### src/rtl/bus_pkg.sv
// ============================================================================
//  Module      : bus_pkg
//  Description : Shared types and helpers for the CPU-side bus controller:
//                FSM state enum, decoded access target and the IO channel
//                base address calculation.
//  Revision    : 1.0 - initial release
// ============================================================================
`default_nettype none

package bus_pkg;

    // Controller sequencing states.
    typedef enum logic [1:0] {
        IDLE   = 2'd0,
        ACCESS = 2'd1,
        DONE   = 2'd2
    } bus_state_t;

    // Decoded access target. The widths cover the largest supported
    // configuration (8 channels, 8-bit register index); users slice down.
    typedef struct packed {
        logic       isIo;
        logic [2:0] channel;
        logic [7:0] regSel;
    } target_t;

    // Base address of IO channel c. The channels are packed against the
    // top of the address space, channel NUM_IO-1 ending at the last address.
    function automatic int io_base(input int addr_w, input int num_io,
                                   input int io_regs, input int c);
        return (1 << addr_w) - ((num_io - c) * io_regs);
    endfunction

endpackage

`default_nettype wire

### src/rtl/bus_controller_if.sv
// ============================================================================
//  Module      : bus_controller_if
//  Description : CPU / RAM / IO signal bundle around the bus controller.
//                master : the controller's own view (drives the strobes).
//                slave  : the environment's view (CPU core and peripherals).
//  Revision    : 1.0 - initial release
// ============================================================================
`default_nettype none

interface bus_controller_if #(
    parameter int ADDR_W  = 8,
    parameter int NUM_IO  = 2,
    parameter int IO_REGS = 4
);
    logic                       cpuReq;
    logic                       cpuWrite;
    logic [ADDR_W-1:0]          cpuAddr;
    logic                       cpuReady;
    logic                       cpuFault;
    logic                       memReadEnable;
    logic                       memWriteEnable;
    logic [NUM_IO-1:0]          ioReadEnable;
    logic [NUM_IO-1:0]          ioWriteEnable;
    logic [NUM_IO-1:0]          ioReady;
    logic [$clog2(IO_REGS)-1:0] regSelect;

    modport master (
        input  cpuReq, cpuWrite, cpuAddr, ioReady,
        output cpuReady, cpuFault, memReadEnable, memWriteEnable,
               ioReadEnable, ioWriteEnable, regSelect
    );

    modport slave (
        output cpuReq, cpuWrite, cpuAddr, ioReady,
        input  cpuReady, cpuFault, memReadEnable, memWriteEnable,
               ioReadEnable, ioWriteEnable, regSelect
    );
endinterface

`default_nettype wire

### src/rtl/bus_addr_decode.sv
// ============================================================================
//  Module      : bus_addr_decode
//  Description : Combinational CPU address to access target decoder. IO
//                channels sit at the top of the address space, everything
//                else is main memory.
//  Revision    : 1.0 - initial release
// ============================================================================
`default_nettype none

module bus_addr_decode
    import bus_pkg::*;
#(
    parameter int ADDR_W  = 8,
    parameter int NUM_IO  = 2,
    parameter int IO_REGS = 4
) (
    input  wire logic [ADDR_W-1:0] i_addr,
    output target_t                o_target
);

    localparam int c_RS_W = $clog2(IO_REGS);

    logic [NUM_IO-1:0] w_hit;

    // Channel bases are IO_REGS-aligned, so matching the upper bits suffices.
    generate
        for (genvar c = 0; c < NUM_IO; c++) begin : g_ch
            localparam logic [ADDR_W-1:0] c_BASE =
                ADDR_W'(io_base(ADDR_W, NUM_IO, IO_REGS, c));
            assign w_hit[c] = (i_addr[ADDR_W-1:c_RS_W] == c_BASE[ADDR_W-1:c_RS_W]);
        end
    endgenerate

    // Collapse the channel hits into a target; no hit means memory.
    always_comb begin
        o_target = '0;
        for (int c = 0; c < NUM_IO; c++) begin
            if (w_hit[c]) begin
                o_target.isIo    = 1'b1;
                o_target.channel = 3'(c);
                o_target.regSel  = 8'(i_addr[c_RS_W-1:0]);
            end
        end
    end

endmodule

`default_nettype wire

### src/rtl/bus_controller.sv
// ============================================================================
//  Module      : bus_controller
//  Description : CPU-side bus controller. Decodes each access to RAM or one
//                of NUM_IO IO channels, applies per-target wait states and
//                the IO ready handshake, and returns a cpuReady strobe.
//                Optional macro BUS_TIMEOUT_EN adds an IO ready timeout that
//                ends the access with cpuFault.
//  Revision    : 1.0 - initial release
// ============================================================================
`default_nettype none

module bus_controller
    import bus_pkg::*;
#(
    parameter int ADDR_W         = 8,
    parameter int NUM_IO         = 2,
    parameter int IO_REGS        = 4,
    parameter int MEM_WAIT       = 0,
    parameter int IO_WAIT        = 1,
    parameter int TIMEOUT_CYCLES = 16
) (
    input wire logic         clk,
    input wire logic         rst_n,
    bus_controller_if.master bus
);

    localparam int c_RS_W = $clog2(IO_REGS);
    localparam int c_CH_W = (NUM_IO > 1) ? $clog2(NUM_IO) : 1;

    target_t           w_tgt;
    bus_state_t        r_state;
    logic              r_isIo;
    logic              r_write;
    logic [c_CH_W-1:0] r_ch;
    logic [c_RS_W-1:0] r_regSel;
    logic [3:0]        r_wait;
    logic              w_access;
    logic              w_selRdy;
    logic              w_normal;
    logic              w_timeout;
    logic              w_done;
    logic              w_fault;
    logic [NUM_IO-1:0] w_chOneHot;
    logic              w_unused;

    bus_addr_decode #(
        .ADDR_W  (ADDR_W),
        .NUM_IO  (NUM_IO),
        .IO_REGS (IO_REGS)
    ) u_decode (
        .i_addr   (bus.cpuAddr),
        .o_target (w_tgt)
    );

    // Struct fields are sized for the widest configuration; spare bits unused.
    assign w_unused = ^w_tgt;

    assign w_access   = (r_state == ACCESS);
    assign w_selRdy   = bus.ioReady[r_ch];
    assign w_chOneHot = NUM_IO'(1) << r_ch;
    // Regular completion once the wait states are spent (and the IO is ready).
    assign w_normal   = w_access && (r_wait == 4'd0) && (!r_isIo || w_selRdy);

`ifdef BUS_TIMEOUT_EN
    localparam int c_TMO_W = $clog2(TIMEOUT_CYCLES + 1);
    logic [c_TMO_W-1:0] r_tmo;

    // Counts ACCESS cycles of the current IO access.
    always_ff @(posedge clk or negedge rst_n) begin
        if (!rst_n)
            r_tmo <= '0;
        else if (r_state == IDLE)
            r_tmo <= '0;
        else if (w_access && !w_done)
            r_tmo <= r_tmo + 1'b1;
    end

    assign w_timeout = w_access && r_isIo && (r_tmo == c_TMO_W'(TIMEOUT_CYCLES - 1));
`else
    assign w_timeout = 1'b0;
`endif

    // A ready IO in the timeout cycle wins: the access completes normally.
    assign w_done  = w_normal || w_timeout;
    assign w_fault = w_timeout && !w_normal;

    // Sequencer: accept in IDLE, count waits in ACCESS, one turnaround cycle.
    always_ff @(posedge clk or negedge rst_n) begin
        if (!rst_n) begin
            r_state  <= IDLE;
            r_isIo   <= 1'b0;
            r_write  <= 1'b0;
            r_ch     <= '0;
            r_regSel <= '0;
            r_wait   <= 4'd0;
        end else begin
            case (r_state)
                IDLE: begin
                    if (bus.cpuReq) begin
                        r_isIo   <= w_tgt.isIo;
                        r_write  <= bus.cpuWrite;
                        r_ch     <= c_CH_W'(w_tgt.channel);
                        r_regSel <= c_RS_W'(w_tgt.regSel);
                        r_wait   <= w_tgt.isIo ? 4'(IO_WAIT) : 4'(MEM_WAIT);
                        r_state  <= ACCESS;
                    end
                end
                ACCESS: begin
                    if (w_done)
                        r_state <= DONE;
                    else if (r_wait != 4'd0)
                        r_wait <= r_wait - 4'd1;
                end
                DONE: begin
                    r_regSel <= '0;
                    r_state  <= IDLE;
                end
                default: r_state <= IDLE;
            endcase
        end
    end

    // Strobes decode from registered state; ioReady is the only live input
    // because the IO completes in the cycle its device signals ready.
    assign bus.cpuReady       = w_done;
    assign bus.cpuFault       = w_fault;
    assign bus.memReadEnable  = w_access && !r_isIo;
    assign bus.memWriteEnable = w_access && !r_isIo && r_write && w_done;
    assign bus.ioReadEnable   = (w_access && r_isIo) ? w_chOneHot : '0;
    assign bus.ioWriteEnable  = (w_access && r_isIo && r_write && w_normal) ? w_chOneHot : '0;
    assign bus.regSelect      = r_regSel;

endmodule

`default_nettype wire

### src/flat_wrapper.sv
// flat-port wrapper written by rule: the top's interface ports become plain ports
module bus_controller_flat import bus_pkg::*;
#(
    parameter int ADDR_W         = 8,
    parameter int NUM_IO         = 2,
    parameter int IO_REGS        = 4,
    parameter int MEM_WAIT       = 0,
    parameter int IO_WAIT        = 1,
    parameter int TIMEOUT_CYCLES = 16
)
  (clk, rst_n, bus_cpuReq, bus_cpuWrite, bus_cpuAddr, bus_ioReady, bus_cpuReady, bus_cpuFault, bus_memReadEnable, bus_memWriteEnable, bus_ioReadEnable, bus_ioWriteEnable, bus_regSelect);
  bus_controller_if #(.ADDR_W(ADDR_W), .NUM_IO(NUM_IO), .IO_REGS(IO_REGS)) bus_i ();
  input wire logic clk;
  input wire logic rst_n;
  input wire logic [$bits(bus_i.cpuReq)-1:0] bus_cpuReq;
  input wire logic [$bits(bus_i.cpuWrite)-1:0] bus_cpuWrite;
  input wire logic [$bits(bus_i.cpuAddr)-1:0] bus_cpuAddr;
  input wire logic [$bits(bus_i.ioReady)-1:0] bus_ioReady;
  output wire logic [$bits(bus_i.cpuReady)-1:0] bus_cpuReady;
  output wire logic [$bits(bus_i.cpuFault)-1:0] bus_cpuFault;
  output wire logic [$bits(bus_i.memReadEnable)-1:0] bus_memReadEnable;
  output wire logic [$bits(bus_i.memWriteEnable)-1:0] bus_memWriteEnable;
  output wire logic [$bits(bus_i.ioReadEnable)-1:0] bus_ioReadEnable;
  output wire logic [$bits(bus_i.ioWriteEnable)-1:0] bus_ioWriteEnable;
  output wire logic [$bits(bus_i.regSelect)-1:0] bus_regSelect;
  assign bus_i.cpuReq = bus_cpuReq;
  assign bus_i.cpuWrite = bus_cpuWrite;
  assign bus_i.cpuAddr = bus_cpuAddr;
  assign bus_i.ioReady = bus_ioReady;
  assign bus_cpuReady = bus_i.cpuReady;
  assign bus_cpuFault = bus_i.cpuFault;
  assign bus_memReadEnable = bus_i.memReadEnable;
  assign bus_memWriteEnable = bus_i.memWriteEnable;
  assign bus_ioReadEnable = bus_i.ioReadEnable;
  assign bus_ioWriteEnable = bus_i.ioWriteEnable;
  assign bus_regSelect = bus_i.regSelect;
  bus_controller #(.ADDR_W(ADDR_W), .NUM_IO(NUM_IO), .IO_REGS(IO_REGS), .MEM_WAIT(MEM_WAIT), .IO_WAIT(IO_WAIT), .TIMEOUT_CYCLES(TIMEOUT_CYCLES)) u_core (.clk(clk), .rst_n(rst_n), .bus(bus_i));
endmodule
### config.mk
export PLATFORM = asap7
export DESIGN_NAME = bus_controller_flat
export DESIGN_NICKNAME = d
export VERILOG_FILES = /design/src/rtl/bus_pkg.sv /design/src/rtl/bus_controller_if.sv /design/src/rtl/bus_addr_decode.sv /design/src/rtl/bus_controller.sv /design/src/flat_wrapper.sv
export SDC_FILE = /design/constraint.sdc
export NUM_CORES = 1
export LEC_CHECK = 0
export BUFFER_PORTS_ARGS = -buffer_cell BUFx2_ASAP7_75t_R
export CORE_MARGIN = 0.5
export CORE_UTILIZATION = 49
export CORNER = WC
export CTS_BUF_LIST = BUFx4_ASAP7_75t_R BUFx8_ASAP7_75t_R BUFx16f_ASAP7_75t_R
export DETAILED_ROUTE_END_ITERATION = 6
export MAX_ROUTING_LAYER = M5
export PLACE_DENSITY = 0.76
export SLEW_MARGIN = 30
export SYNTH_ARGS = -nofsm -noshare
export SYNTH_HDL_FRONTEND = slang
export SYNTH_HIERARCHICAL = 1
export SYNTH_MINIMUM_KEEP_SIZE = 0
export SYNTH_SLANG_ARGS = --single-unit
### constraint.sdc
# times in ps, capacitances in fF
create_clock -name clk -period 360 [get_ports clk]
set_clock_uncertainty 20 [all_clocks]
set_input_delay 18 -clock clk [delete_from_list [all_inputs] [get_ports clk]]
set_output_delay 18 -clock clk [all_outputs]
set_load 1 [all_outputs]
# [Word-level counts from Yosys, hierarchy flattened]
# Cells that the tools add are included.
[classes] addsub=1 order_cmp=1 eq_ne=8 n_shift=1 n_mux=16 n_reduce_logical=19
[op_table] operator="$mux W12" count=2
[op_table] operator="$eq A6 B6 Y1 const B" count=2
[op_table] operator="$mux W4" count=3
[op_table] operator="$mux W2" count=5
[op_table] operator="$logic_and A1 B1 Y1" count=8
[op_table] operator="$ne A2 B2 Y1 const B" count=4
[op_table] operator="$pmux W2 S2" count=2
[op_table] operator="$pmux W4 S2" count=1
[op_table] operator="$reduce_and A2 Y1" count=3
[op_table] operator="$logic_not A4 Y1" count=1
[op_table] operator="$reduce_and A4 Y1" count=1
[op_table] operator="$reduce_bool A2 Y1" count=2
[op_table] operator="$reduce_bool A4 Y1" count=1
[op_table] operator="$sub A4 B1 Y4 const B" count=1
[op_table] operator="$mux W1" count=3
[op_table] operator="$eq A2 B1 Y1 const B" count=1
[op_table] operator="$eq A2 B2 Y1 const B" count=1
[op_table] operator="$logic_not A2 Y1" count=1
[op_table] operator="$lt A1 B2 Y1 const B" count=1
[op_table] operator="$shl A1 B1 Y2 const A" count=1
[op_table] operator="$logic_not A1 Y1" count=1
[op_table] operator="$logic_or A1 B1 Y1" count=1
[word_totals] reg_bits=11 input_bits=14 out_inout_bits=10 word_cells=52

# [Depth between registers and ports, before layout]
# Gate-level depths: netlist (run 1).
[depth] depth_word=6 ltp_mapped=5 ltp_nobuf=5

# [Hierarchy]
# Netlist (run 1), hierarchy kept.
[by_module_without_submodules] module="bus_controller" instances=1 cells_per_inst=72 area_each_um2=9.914 seq_area_each_um2=4.170
[by_module_without_submodules] module="bus_addr_decode" instances=1 cells_per_inst=13 area_each_um2=1.356 seq_area_each_um2=0.000

# [Least setup slack after synthesis (run 1)]
# No wires, ideal clock.
[synth_path] kind="reg2reg" from="register u_core.r_state[0]" to="register u_core.r_wait[0]" setup_time_ps=33.0 t_arrival_ps=268.1 t_required_ps=307.0 slack_ps=38.9 path_stages_with_launch=5 path_buffers=1 synth_period_minus_slack_ps=321.1 cell_sequence="DFFASRHQNx1 > NAND3x1 > OR2x2 > AO32x1 > BUFx3"
[synth_between] elab_chain_cells=5 word_cells_on_any_way=10 cone_classes="eq/ne (4); mux (1); reduce/logical (5)"
[synth_rtl] item="from (decl)" line="bus_controller.sv:31" rtl="bus_state_t r_state;"
[synth_rtl] item="from (signal assigned)" line="bus_controller.sv:90" rtl="r_state <= IDLE;"
[synth_rtl] item="from (signal assigned)" line="bus_controller.sv:105" rtl="r_state <= ACCESS;"
[synth_rtl] item="from (signal assigned)" line="bus_controller.sv:110" rtl="r_state <= DONE;"
[synth_rtl] item="$eq A2 B1 Y1" line="bus_controller.sv:58, bus_controller.sv:97"
[synth_rtl] item="$logic_and A1 B1 Y1 (2 in a row)" line="bus_controller.sv:62" rtl="assign w_normal = w_access && (r_wait == 4'd0) && (!r_isIo || w_selRdy);"
[synth_rtl] item="$ne A2 B2 Y1 (no line)"
[synth_rtl] item="$reduce_and A4 Y1 (no line)"
[synth_rtl] item="to (signal assigned)" line="bus_controller.sv:104" rtl="r_wait <= w_tgt.isIo ? 4'(IO_WAIT) : 4'(MEM_WAIT);"
[synth_rtl] item="to (signal assigned)" line="bus_controller.sv:112" rtl="r_wait <= r_wait - 4'd1;"
[synth_rtl] item="to (decl)" line="bus_controller.sv:36" rtl="logic [3:0] r_wait;"
# Parallel ways exist; a longest one is shown, timed or not.
# A chain may end at the register's enable or synchronous reset.

# [Worst setup path in the final report (run 1)]
[layout_path] from="register u_core.r_wait[1]" to="output bus_ioWriteEnable[1]"
[layout_between] elab_chain_cells=5
[layout_rtl] item="$logic_not A4 Y1" line="bus_controller.sv:62"
[layout_rtl] item="$logic_and A1 B1 Y1 (2 in a row)" line="bus_controller.sv:62"
[layout_rtl] item="$logic_and A1 B1 Y1" line="bus_controller.sv:130" rtl="assign bus.ioWriteEnable = (w_access && r_isIo && r_write && w_normal) ? w_chOneHot : '0;"
[layout_rtl] item="$mux W2" line="bus_controller.sv:130"
[layout_rtl] item="to (decl)" line="flat_wrapper.sv:24" rtl="output wire logic [$bits(bus_i.ioWriteEnable)-1:0] bus_ioWriteEnable;"
# No other way between the ends.

==> summary.md, run 1 <==
| Metric | Value |
|---|---|
| Max-slew violations | `0` |
| R2R Setup Slk | `6 ps` |
| Core area | `21.1 µm²` |
| # H-tree levels | `1` |
| CP Capture Point | `bus_ioWriteEnable[1]` |
| Dpl hpwl | `approximately 160 µm` |
| Avg WL per Cell | `between 1 and 1.5 µm` |
| Netlist Area Pre-Place | `about 11 µm²` |
| Placed Instances | `roughly 140` |
| Reg-to-Reg End | `u_core/r_write` |
| Pin count of the biggest net entering global routing | `12` |
| Post-route setup TNS | `-10.7 ps` |
| Number of antenna diodes | `0` |
| RR Startpoint | `u_core/r_state[1]` |
| Global-route wire length before repair | `~370 µm` |
| CTS Buf Count | `3` |
| Full die area | `32.1 µm²` |
| Final Hold Vio Count | `0` |
| Port bufs | `22` |
| Depth of the worst register-to-register path | `6` |
| CP endpoint kind | `output pin` |
| CP Class | `register to output pin` |
| RD Place Congestion | `~0.54` |
| Drt first pass iters | `2` |
| Dpl cell area | `approximately 14 µm²` |
| Peak Freq | `2750 MHz` |
| RSZ-0062 raised after global routing | `yes` |
| YS warnings | `34` |
| Clock sinks | `11` |
| Remaining DRCs | `0` |
| Vias per cell | `roughly 5.7` |
| Layout area overhead | `52.7%` |
| Ports | `24` |
| PD cells | `roughly 9700 nW/µm²` |
| Post-Syn Instances | `77` |
| Root buffer cell | `BUFx4` |
| Crit path max fanout | `3` |
| Hold depth | `4` |
| Critical path startpoint category | `register` |
| Status | `finished with violations` |
| Max clock buf depth | `2` |
| Share of cells above drive strength 1 | `0.591` |
| Worst min path class | `primary input to register` |
| Crit path required time | `322 ps` |
| Setup crit start | `u_core/r_wait[1]` |
| Peak supply drop | `approximately 0.0042 V` |
| Die outline height | `5.67 µm` |
| Starting density of the core | `0.507` |
| Nets | `between 150 and 200` |
| Gr ovfl total | `0` |
| Fin cells | `around 170` |
| Critical path arrival | `approximately 330 ps` |
| Setup violators final | `3` |
| Post-route ant nets | `0` |
| Crit share post-route | `1.01` |
| Die Width | `5.67 µm` |
| FP Rows | `17` |
| GRT Total Usage | `0.131` |
| Syn Area/Cell | `0.139 µm²` |
| Maxcap violations | `0` |
| Worst slew pin tran | `~81 ps` |
| Slew headroom | `0.745` |
| Final WL | `approximately 240 µm` |
| Worst-Skew Late Latency | `roughly 68 ps` |
| Leakage power total | `between 150 and 200 nW` |
| Post-route setup slack | `-4.21 ps` |
| Final core occ | `0.774` |
| CTS tree | `built` |
| Initial drt markers | `20` |
| Worst-path clk slew | `24 ps` |
| Failing checks | `setup timing` |
| Vias after detailed routing | `roughly 980` |
| Final instance area | `~16 µm²` |
| Crit path time final | `approximately 360 ps` |
| Vias in the first global route | `895` |
per-stage QoR:
stage | setup WS (ps) | hold WS (ps) | power [mW]
2_1_floorplan | 38.9 | -30.2 | 0.0900
3_3_place_gp | 34.7 | 8.72 | 0.101
3_5_place_dp | 29.5 | 8.66 | 0.102
4_1_cts | -5.97 | 6.52 | 0.144
5_1_grt | -14.5 | 12.4 | 0.164
6_report | -4.21 | 11.5 | 0.159
layout by cell type (no fill, tap or decap), types with 2 or more instances in the layout:
master        n
BUFx2        40
AOI211x1      3
AND3x1        3
BUFx4         4
INVx2         3
AND4x1        2
OA21x2        2
INVx1         9
OR2x2         2
AOI21x1       2
DFFASRHQNx1  11
AND2x4        4
TIEHIx1      11
BUFx3         8
BUFx6f        2
AO22x1        3
NAND2x1       2
AND4x2        3
AO21x1        5
AND2x2        8
worst max-delay path: stages (launching register included):
cell,delay (ps)
DFFASRHQNx1,90
AND4x2,61
AND2x4,32
AND4x2,49
BUFx3,27
power breakdown:
part / internal, mW / switching (mW)
sequential: 0.0305 / 0.00515
clock: 0.0155 / 0.00952
combinational: 0.0521 / 0.0455
metal layers:
layer	global-route usage	vias to the layer above	routed length (µm)
M1	-	370	-
M4	0.0303	20	18
M2	0.210	521	82
M7	-	-	0
M6	-	0	0
M3	0.214	72	129
M5	0.0357	0	12
state kept, by name, summed over array words and instances (netlist names):
signal and count:
u_core/bus.regSelect 2, u_core/r_ch 1, u_core/r_isIo 1, u_core/r_wait 4, u_core/r_state 2, u_core/r_write 1
final cells by class:
cell class / count / area (µm²)
multi-input cells: 48 / 5.74
fillers: 103 / 4.75
flip-flops and latches: 11 / 4.17
repair buffers: 50 / 3.91
well taps: 34 / 0.991
inverters: 12 / 0.569
tie cells: 12 / 0.525
clock buffers: 4 / 0.408
repair_timing:
item / CTS / global route
gates resized for setup: 11 / 5
pin swaps: 5 / 0
endpoints found under the setup margin: 7 / 8
hold buffers: 9 / 0
hold endpoints to repair: 16 / 0
setup buffers: 8 / 6
worst min path at each step:
stage	end	slack, ps	from
floorplan	u_core/bus.regSelect[0]	-30	rst_n
global placement	u_core/r_state[1]	9	rst_n
detailed placement	u_core/r_state[1]	9	rst_n
CTS	u_core/r_state[1]	7	bus_ioReady[0]
global route	u_core/r_state[1]	12	bus_ioReady[0]
finish	u_core/r_state[1]	11	bus_ioReady[0]
Note: power is estimated with default switching activity, not from simulation.
==> run 2, diff against run 1 <==
- HOLD_SLACK_MARGIN: unset -> 6.0
- clock period: 360 -> 470 ps (I/O delays scaled with it)
==> summary.md, run 2 (synthesized netlist as in run 1, its figures left out) <==
| Metric | Value |
|---|---|
| Status | `finished clean` |
| Remaining DRCs | `0 (unchanged)` |
| Full die area | `32.1 µm² (unchanged)` |
| GRT Total Usage | `0.104 (-0.0264)` |
| Vias in the first global route | `788 (-12%)` |
| Vias per cell | `5.39 (-6.3%)` |
| Post-route setup TNS | `0 ps (+10.7 ps)` |
| Number of flip-flops in the largest register | `4 (unchanged)` |
| RD Place Congestion | `0.522 (-3.2%)` |
| FP Rows | `17 (unchanged)` |
| Slowest CP cell | `DFFASRHQNx1` |
| Post-cts resize count | `0 (-11)` |
| Slew headroom | `0.531 (-0.214)` |
| Reg with most FFs | `u_core/r_wait` |
| Drt first pass iters | `1 (-1)` |
| Worst-Skew Late Latency | `68 ps (about the same)` |
| Max clock buf depth | `2 (unchanged)` |
| Number of antenna diodes | `0 (unchanged)` |
| Wire length on M3 | `96 µm (-26%)` |
| CP Class | `register to output pin` |
| Critical path startpoint category | `register` |
| M2 WL | `69 µm (-16%)` |
| Final core occ | `0.685 (-0.0893)` |
| Hold Buf Count CTS | `9 (unchanged)` |
| Layout area overhead | `35.1%` |
| Initial drt markers | `0 (-100%)` |
| Avg WL per Cell | `1.23 µm (-13%)` |
| Most common cell after layout, fill and taps aside | `BUFx2` |
| Filler Cells Inserted | `122 (+18%)` |
| CP delay by family, top | `flip-flops` |
| Worst-path clk slew | `25 ps (about the same)` |
| Cell Chain, Critical Path | `INVx2 > AND3x1 > AND4x2 > BUFx2` |
| Crit path time final | `between 400 and 500 ps` |
| Peak Freq | `around 2300 MHz` |
| CTS tree | `built` |
| PD cells | `6680 nW/µm² (-31%)` |
| Setup violators final | `0 (-3)` |
| # H-tree levels | `1 (unchanged)` |
| Root buffer cell | `BUFx4` |
| Ports | `24 (unchanged)` |
| Nets | `133 (-13%)` |
| Leakage power total | `159 nW (-20%)` |
| Port bufs | `22 (unchanged)` |
| Final Hold Vio Count | `0 (unchanged)` |
| Critical path arrival | `392 ps (+66 ps)` |
| Final instance area | `14.4 µm² (-12%)` |
| Crit path required time | `427 ps (+104 ps)` |
| Global-route wire length before repair | `307 µm (-17%)` |
| Max incr delay on CP | `124 ps (+34 ps)` |
| Gr ovfl total | `0 (unchanged)` |
| Die outline height | `5.67 µm (unchanged)` |
| CTS Buf Count | `3 (unchanged)` |
| Maxcap violations | `0 (unchanged)` |
| Worst slew pin tran | `150 ps (+68.5 ps)` |
| Final WL | `187 µm (-23%)` |
| Routed length on M4 | `13 µm (-28%)` |
| Most frequent cells in the layout | `31 x BUFx2, 11 x INVx1, 11 x DFFASRHQNx1, 11 x TIEHIx1, 9 x AND2x2` |
| DP Worst Slack | `113 ps (+83.9 ps)` |
| Pwr Total | `96.5 µW (-39%)` |
| # Post-CTS Setup Buffers | `0 (-8)` |
| Max-slew violations | `0 (unchanged)` |
| Share of cells above drive strength 1 | `0.492 (-0.0997)` |
| Peak supply drop | `0.00254 V (-39%)` |
| Buf/Inv on CP | `2 (+1)` |
| Starting density of the core | `0.507 (unchanged)` |
| Dpl cell area | `13.4 µm² (-2.7%)` |
| Clock sinks | `11 (unchanged)` |
| Worst min path class | `primary input to register` |
| Post-route setup slack | `34.3 ps (+38.5 ps)` |
| RSZ-0062 raised after global routing | `no` |
| Core area | `21.1 µm² (unchanged)` |
| Vias after detailed routing | `819 (-17%)` |
| Die Width | `5.67 µm (unchanged)` |
| Dpl hpwl | `146 µm (-9.2%)` |
| Crit share post-route | `0.927` |
| Post-route ant nets | `0 (unchanged)` |
| Crit path max fanout | `10 (+7)` |
| Pin count of the biggest net entering global routing | `14 (+2)` |
| CP endpoint kind | `output pin` |
[run 2: cell count changes in the layout (fill, tap and decap cells not counted), moves of 2 or more]
cell    delta
BUFx2      -9
BUFx3      -8
INVx1      +2
INVx2      -2
BUFx6f     -2
[run 2: through the flow]
stage	hold WS, ps	instances
floorplan	-24.7	86
global placement	13.7	139
detailed placement	14.1	139
CTS	14.9	152
global route	18.2	152
finish	14.4	152
[run 2: path summary, 6_finish.rpt]
kind                              startpoint                      end  slack (ps)  depth (start not counted)
max                        u_core/r_state[0]     bus_ioWriteEnable[0]          34                          4
min                           bus_ioReady[0]        u_core/r_state[1]          14                          4
max reg2reg                u_core/r_state[1]         u_core/r_wait[0]         114                          3
min reg2reg                 u_core/r_wait[3]         u_core/r_wait[3]          76                          1
max in group asynchronous              rst_n         u_core/r_wait[0]         377                          5
min in group asynchronous              rst_n  u_core/bus.regSelect[0]          27                          5
[run 2: per-layer routing]
layer | share of wire | GRT usage | up-vias
M5 | 0.037 | 0.0223 | 0
M2 | 0.37 | 0.189 | 428
M7 | 0 | - | -
M1 | - | - | 334
M4 | 0.070 | 0.0216 | 18
M3 | 0.51 | 0.160 | 39
M6 | 0 | - | 0
[run 2: final cells by class]
cell class / count / area (µm²) / area share
timing repair buffer: 31 / 2.26 / 0.157
sequential: 11 / 4.17 / 0.289
multi-input combinational: 48 / 5.54 / 0.384
tie: 12 / 0.525 / 0.0364
clock buffer: 4 / 0.408 / 0.0283
tap: 34 / 0.991 / 0.0687
inverter: 12 / 0.539 / 0.0374
[run 2: worst reg2reg max path, stage delays in order (launching register included)]
cell	delay (ps)
DFFASRHQNx1	149
NAND3x1	72
OR2x2	49
AO32x1	37
[run 2: where the power goes]
part	internal (mW)	switching [mW]
sequential	0.0234	0.00744
clock	0.0119	0.00739
combinational	0.0229	0.0234
==> run 3, diff against run 2 <==
- BUFFER_PORTS_ARGS: -buffer_cell BUFx2_ASAP7_75t_R -> -buffer_cell BUFx4_ASAP7_75t_R
==> summary.md, run 3 (synthesized netlist as in run 1, its figures left out) <==
| Metric | Value |
|---|---|
| Remaining DRCs | `0 (unchanged)` |
| Hold_sp | `bus_cpuReq` |
| R2R Setup Slk | `115 ps (+2 ps)` |
| Max-slew violations | `0 (unchanged)` |
| Share of cells above drive strength 1 | `0.483 (-0.00877)` |
| DP Worst Slack | `113 ps (-0.517 ps)` |
| Hold EP | `u_core/r_ch` |
| Cell Chain, Critical Path | `INVx2 > AND3x1 > AND4x2 > BUFx4` |
| Maxcap violations | `0 (unchanged)` |
| Post-route setup TNS | `0 ps (unchanged)` |
| Clock sinks | `11 (unchanged)` |
| Post-route setup slack | `34.6 ps (+0.364 ps)` |
| Avg WL per Cell | `1.23 µm (+0.25%)` |
| Initial drt markers | `14 (+14)` |
| Layout area overhead | `39.7%` |
| Hold depth | `3 (-1)` |
| Gr ovfl total | `0 (unchanged)` |
| Crit path time final | `435 ps (-0.364 ps)` |
| Nets | `131 (-1.5%)` |
| Area of the multi-input gates | `5.54 µm² (unchanged)` |
| FP Rows | `17 (unchanged)` |
| Most common cell after layout, fill and taps aside | `BUFx4` |
| Global-route wire length before repair | `294 µm (-4.2%)` |
| GRT Total Usage | `0.105 (+0.000366)` |
| CTS Buf Count | `3 (unchanged)` |
| Peak supply drop | `0.00256 V (+0.62%)` |
| Worst slew pin tran | `148 ps (-1.87 ps)` |
| PD cells | `6610 nW/µm² (-1.1%)` |
| RD Place Congestion | `0.549 (+5.2%)` |
| Number of flip-flops in the largest register | `4 (unchanged)` |
| # H-tree levels | `1 (unchanged)` |
| Die outline height | `5.67 µm (unchanged)` |
| Max incr delay on CP | `121 ps (-3 ps)` |
| Final WL | `185 µm (-1.1%)` |
| Drt first pass iters | `2 (+1)` |
| Reg area | `4.17 µm² (unchanged)` |
| Crit share post-route | `0.926 (about the same)` |
| Final Hold Vio Count | `0 (unchanged)` |
| RSZ-0062 raised after global routing | `no` |
| Pin count of the biggest net entering global routing | `14 (unchanged)` |
| Placed Instances | `139 (unchanged)` |
| Max clock buf depth | `2 (unchanged)` |
| Slew headroom | `0.537 (+0.00585)` |
| Peak Freq | `2300 MHz (about the same)` |
| Crit path required time | `427 ps (about the same)` |
| Root buffer cell | `BUFx4` |
| Reg with most FFs | `u_core/r_wait` |
| Vias in the first global route | `726 (-7.9%)` |
| Leakage power total | `182 nW (+14%)` |
| CTS tree | `built` |
| Filler Cells Inserted | `121 (-0.82%)` |
| Dpl hpwl | `147 µm (+1.0%)` |
| Worst-path clk slew | `23 ps (-2 ps)` |
| Core area | `21.1 µm² (unchanged)` |
| Vias per cell | `5.53 (+2.6%)` |
| Full die area | `32.1 µm² (unchanged)` |
| Critical path arrival | `392 ps (about the same)` |
| RR Startpoint | `u_core/r_state[1]` |
| Post-cts resize count | `0 (unchanged)` |
| Post-route ant nets | `0 (unchanged)` |
| Setup violators final | `0 (unchanged)` |
| Reg-to-Reg End | `u_core/r_wait[0]` |
| Fin cells | `150 (-1.3%)` |
| CP Class | `register to output pin` |
| Depth of the worst register-to-register path | `3 (unchanged)` |
| Vias after detailed routing | `829 (+1.2%)` |
| Crit path max fanout | `10 (unchanged)` |
| Ports | `24 (unchanged)` |
| Worst hold margin | `7.04 ps (-7.40 ps)` |
| CP endpoint kind | `output pin` |
| Port bufs | `22 (unchanged)` |
| Die Width | `5.67 µm (unchanged)` |
| Status | `finished clean` |
| Worst-Skew Late Latency | `68 ps (about the same)` |
| Critical path startpoint category | `register` |
| Slowest CP cell | `DFFASRHQNx1` |
| Worst min path class | `primary input to register` |
| Number of antenna diodes | `0 (unchanged)` |
| Final core occ | `0.709 (+0.0235)` |
| Starting density of the core | `0.507 (unchanged)` |
| Most frequent cells in the layout | `26 x BUFx4, 11 x INVx1, 11 x DFFASRHQNx1, 11 x TIEHIx1, 9 x AND2x2` |
[run 3: cell count changes in the layout (fill, tap and decap cells not counted), sizes merged]
cell	before	now
BUF	35	33
[run 3: worst max-delay path by stage]
stage / start / endpoint / slack, ps / cells past startpoint
floorplan: u_core/r_state[0] / u_core/r_wait[0] / 149 / 4
global placement: u_core/r_state[0] / bus_ioWriteEnable[1] / 115 / 4
detailed placement: u_core/r_state[0] / bus_ioWriteEnable[0] / 113 / 4
CTS: u_core/r_state[0] / bus_ioWriteEnable[0] / 35 / 4
global route: u_core/r_state[0] / bus_ioWriteEnable[1] / 24 / 4
finish: u_core/r_state[0] / bus_ioWriteEnable[0] / 35 / 4
[run 3: timing repair]
item / CTS / global route
hold buffers: 7 / 0
setup buffers: 0 / 0
endpoints found under the hold margin: 15 / 0
[run 3: metrics by stage]
step	area, µm²	power (mW)
after floorplan	11.1	0.0689
after global placement	14.0	0.0780
after detailed placement	14.0	0.0783
after CTS	14.9	0.0992
after global routing	14.9	0.103
final	14.9	0.0987
[run 3: area by class of cell]
| class | instances | share of cell area |
|---|---|---|
| sequential | 11 | 0.279 |
| clock buffer | 4 | 0.0273 |
| tap | 34 | 0.0664 |
| inverter | 12 | 0.0361 |
| tie | 12 | 0.0352 |
| timing repair buffer | 29 | 0.185 |
| multi-input combinational | 48 | 0.371 |
[run 3: power by group]
group / leakage (nW) / switching (mW) / total [mW] / internal, mW
clock: 6.60 / 0.00700 / 0.0189 / 0.0119
combinational: 153 / 0.0232 / 0.0492 / 0.0259
sequential: 22.0 / 0.00718 / 0.0306 / 0.0234
total: 182 / 0.0374 / 0.0987 / 0.0611
[run 3: per-layer routing]
metal	share of wire	GRT usage	vias up	wire, µm
M3	0.50	0.157	57	93
M5	0.049	0.0431	0	9
M4	0.070	0.0231	21	13
M2	0.37	0.174	422	69
M6	0	-	0	0
M1	-	-	329	-
M7	0	-	-	0
[run 3: worst max-delay path: cells and delay by family (launching register included)]
kind	cells	cell delay [ps]
buf+inv	2	84
simple gates	2	117
flops	1	121
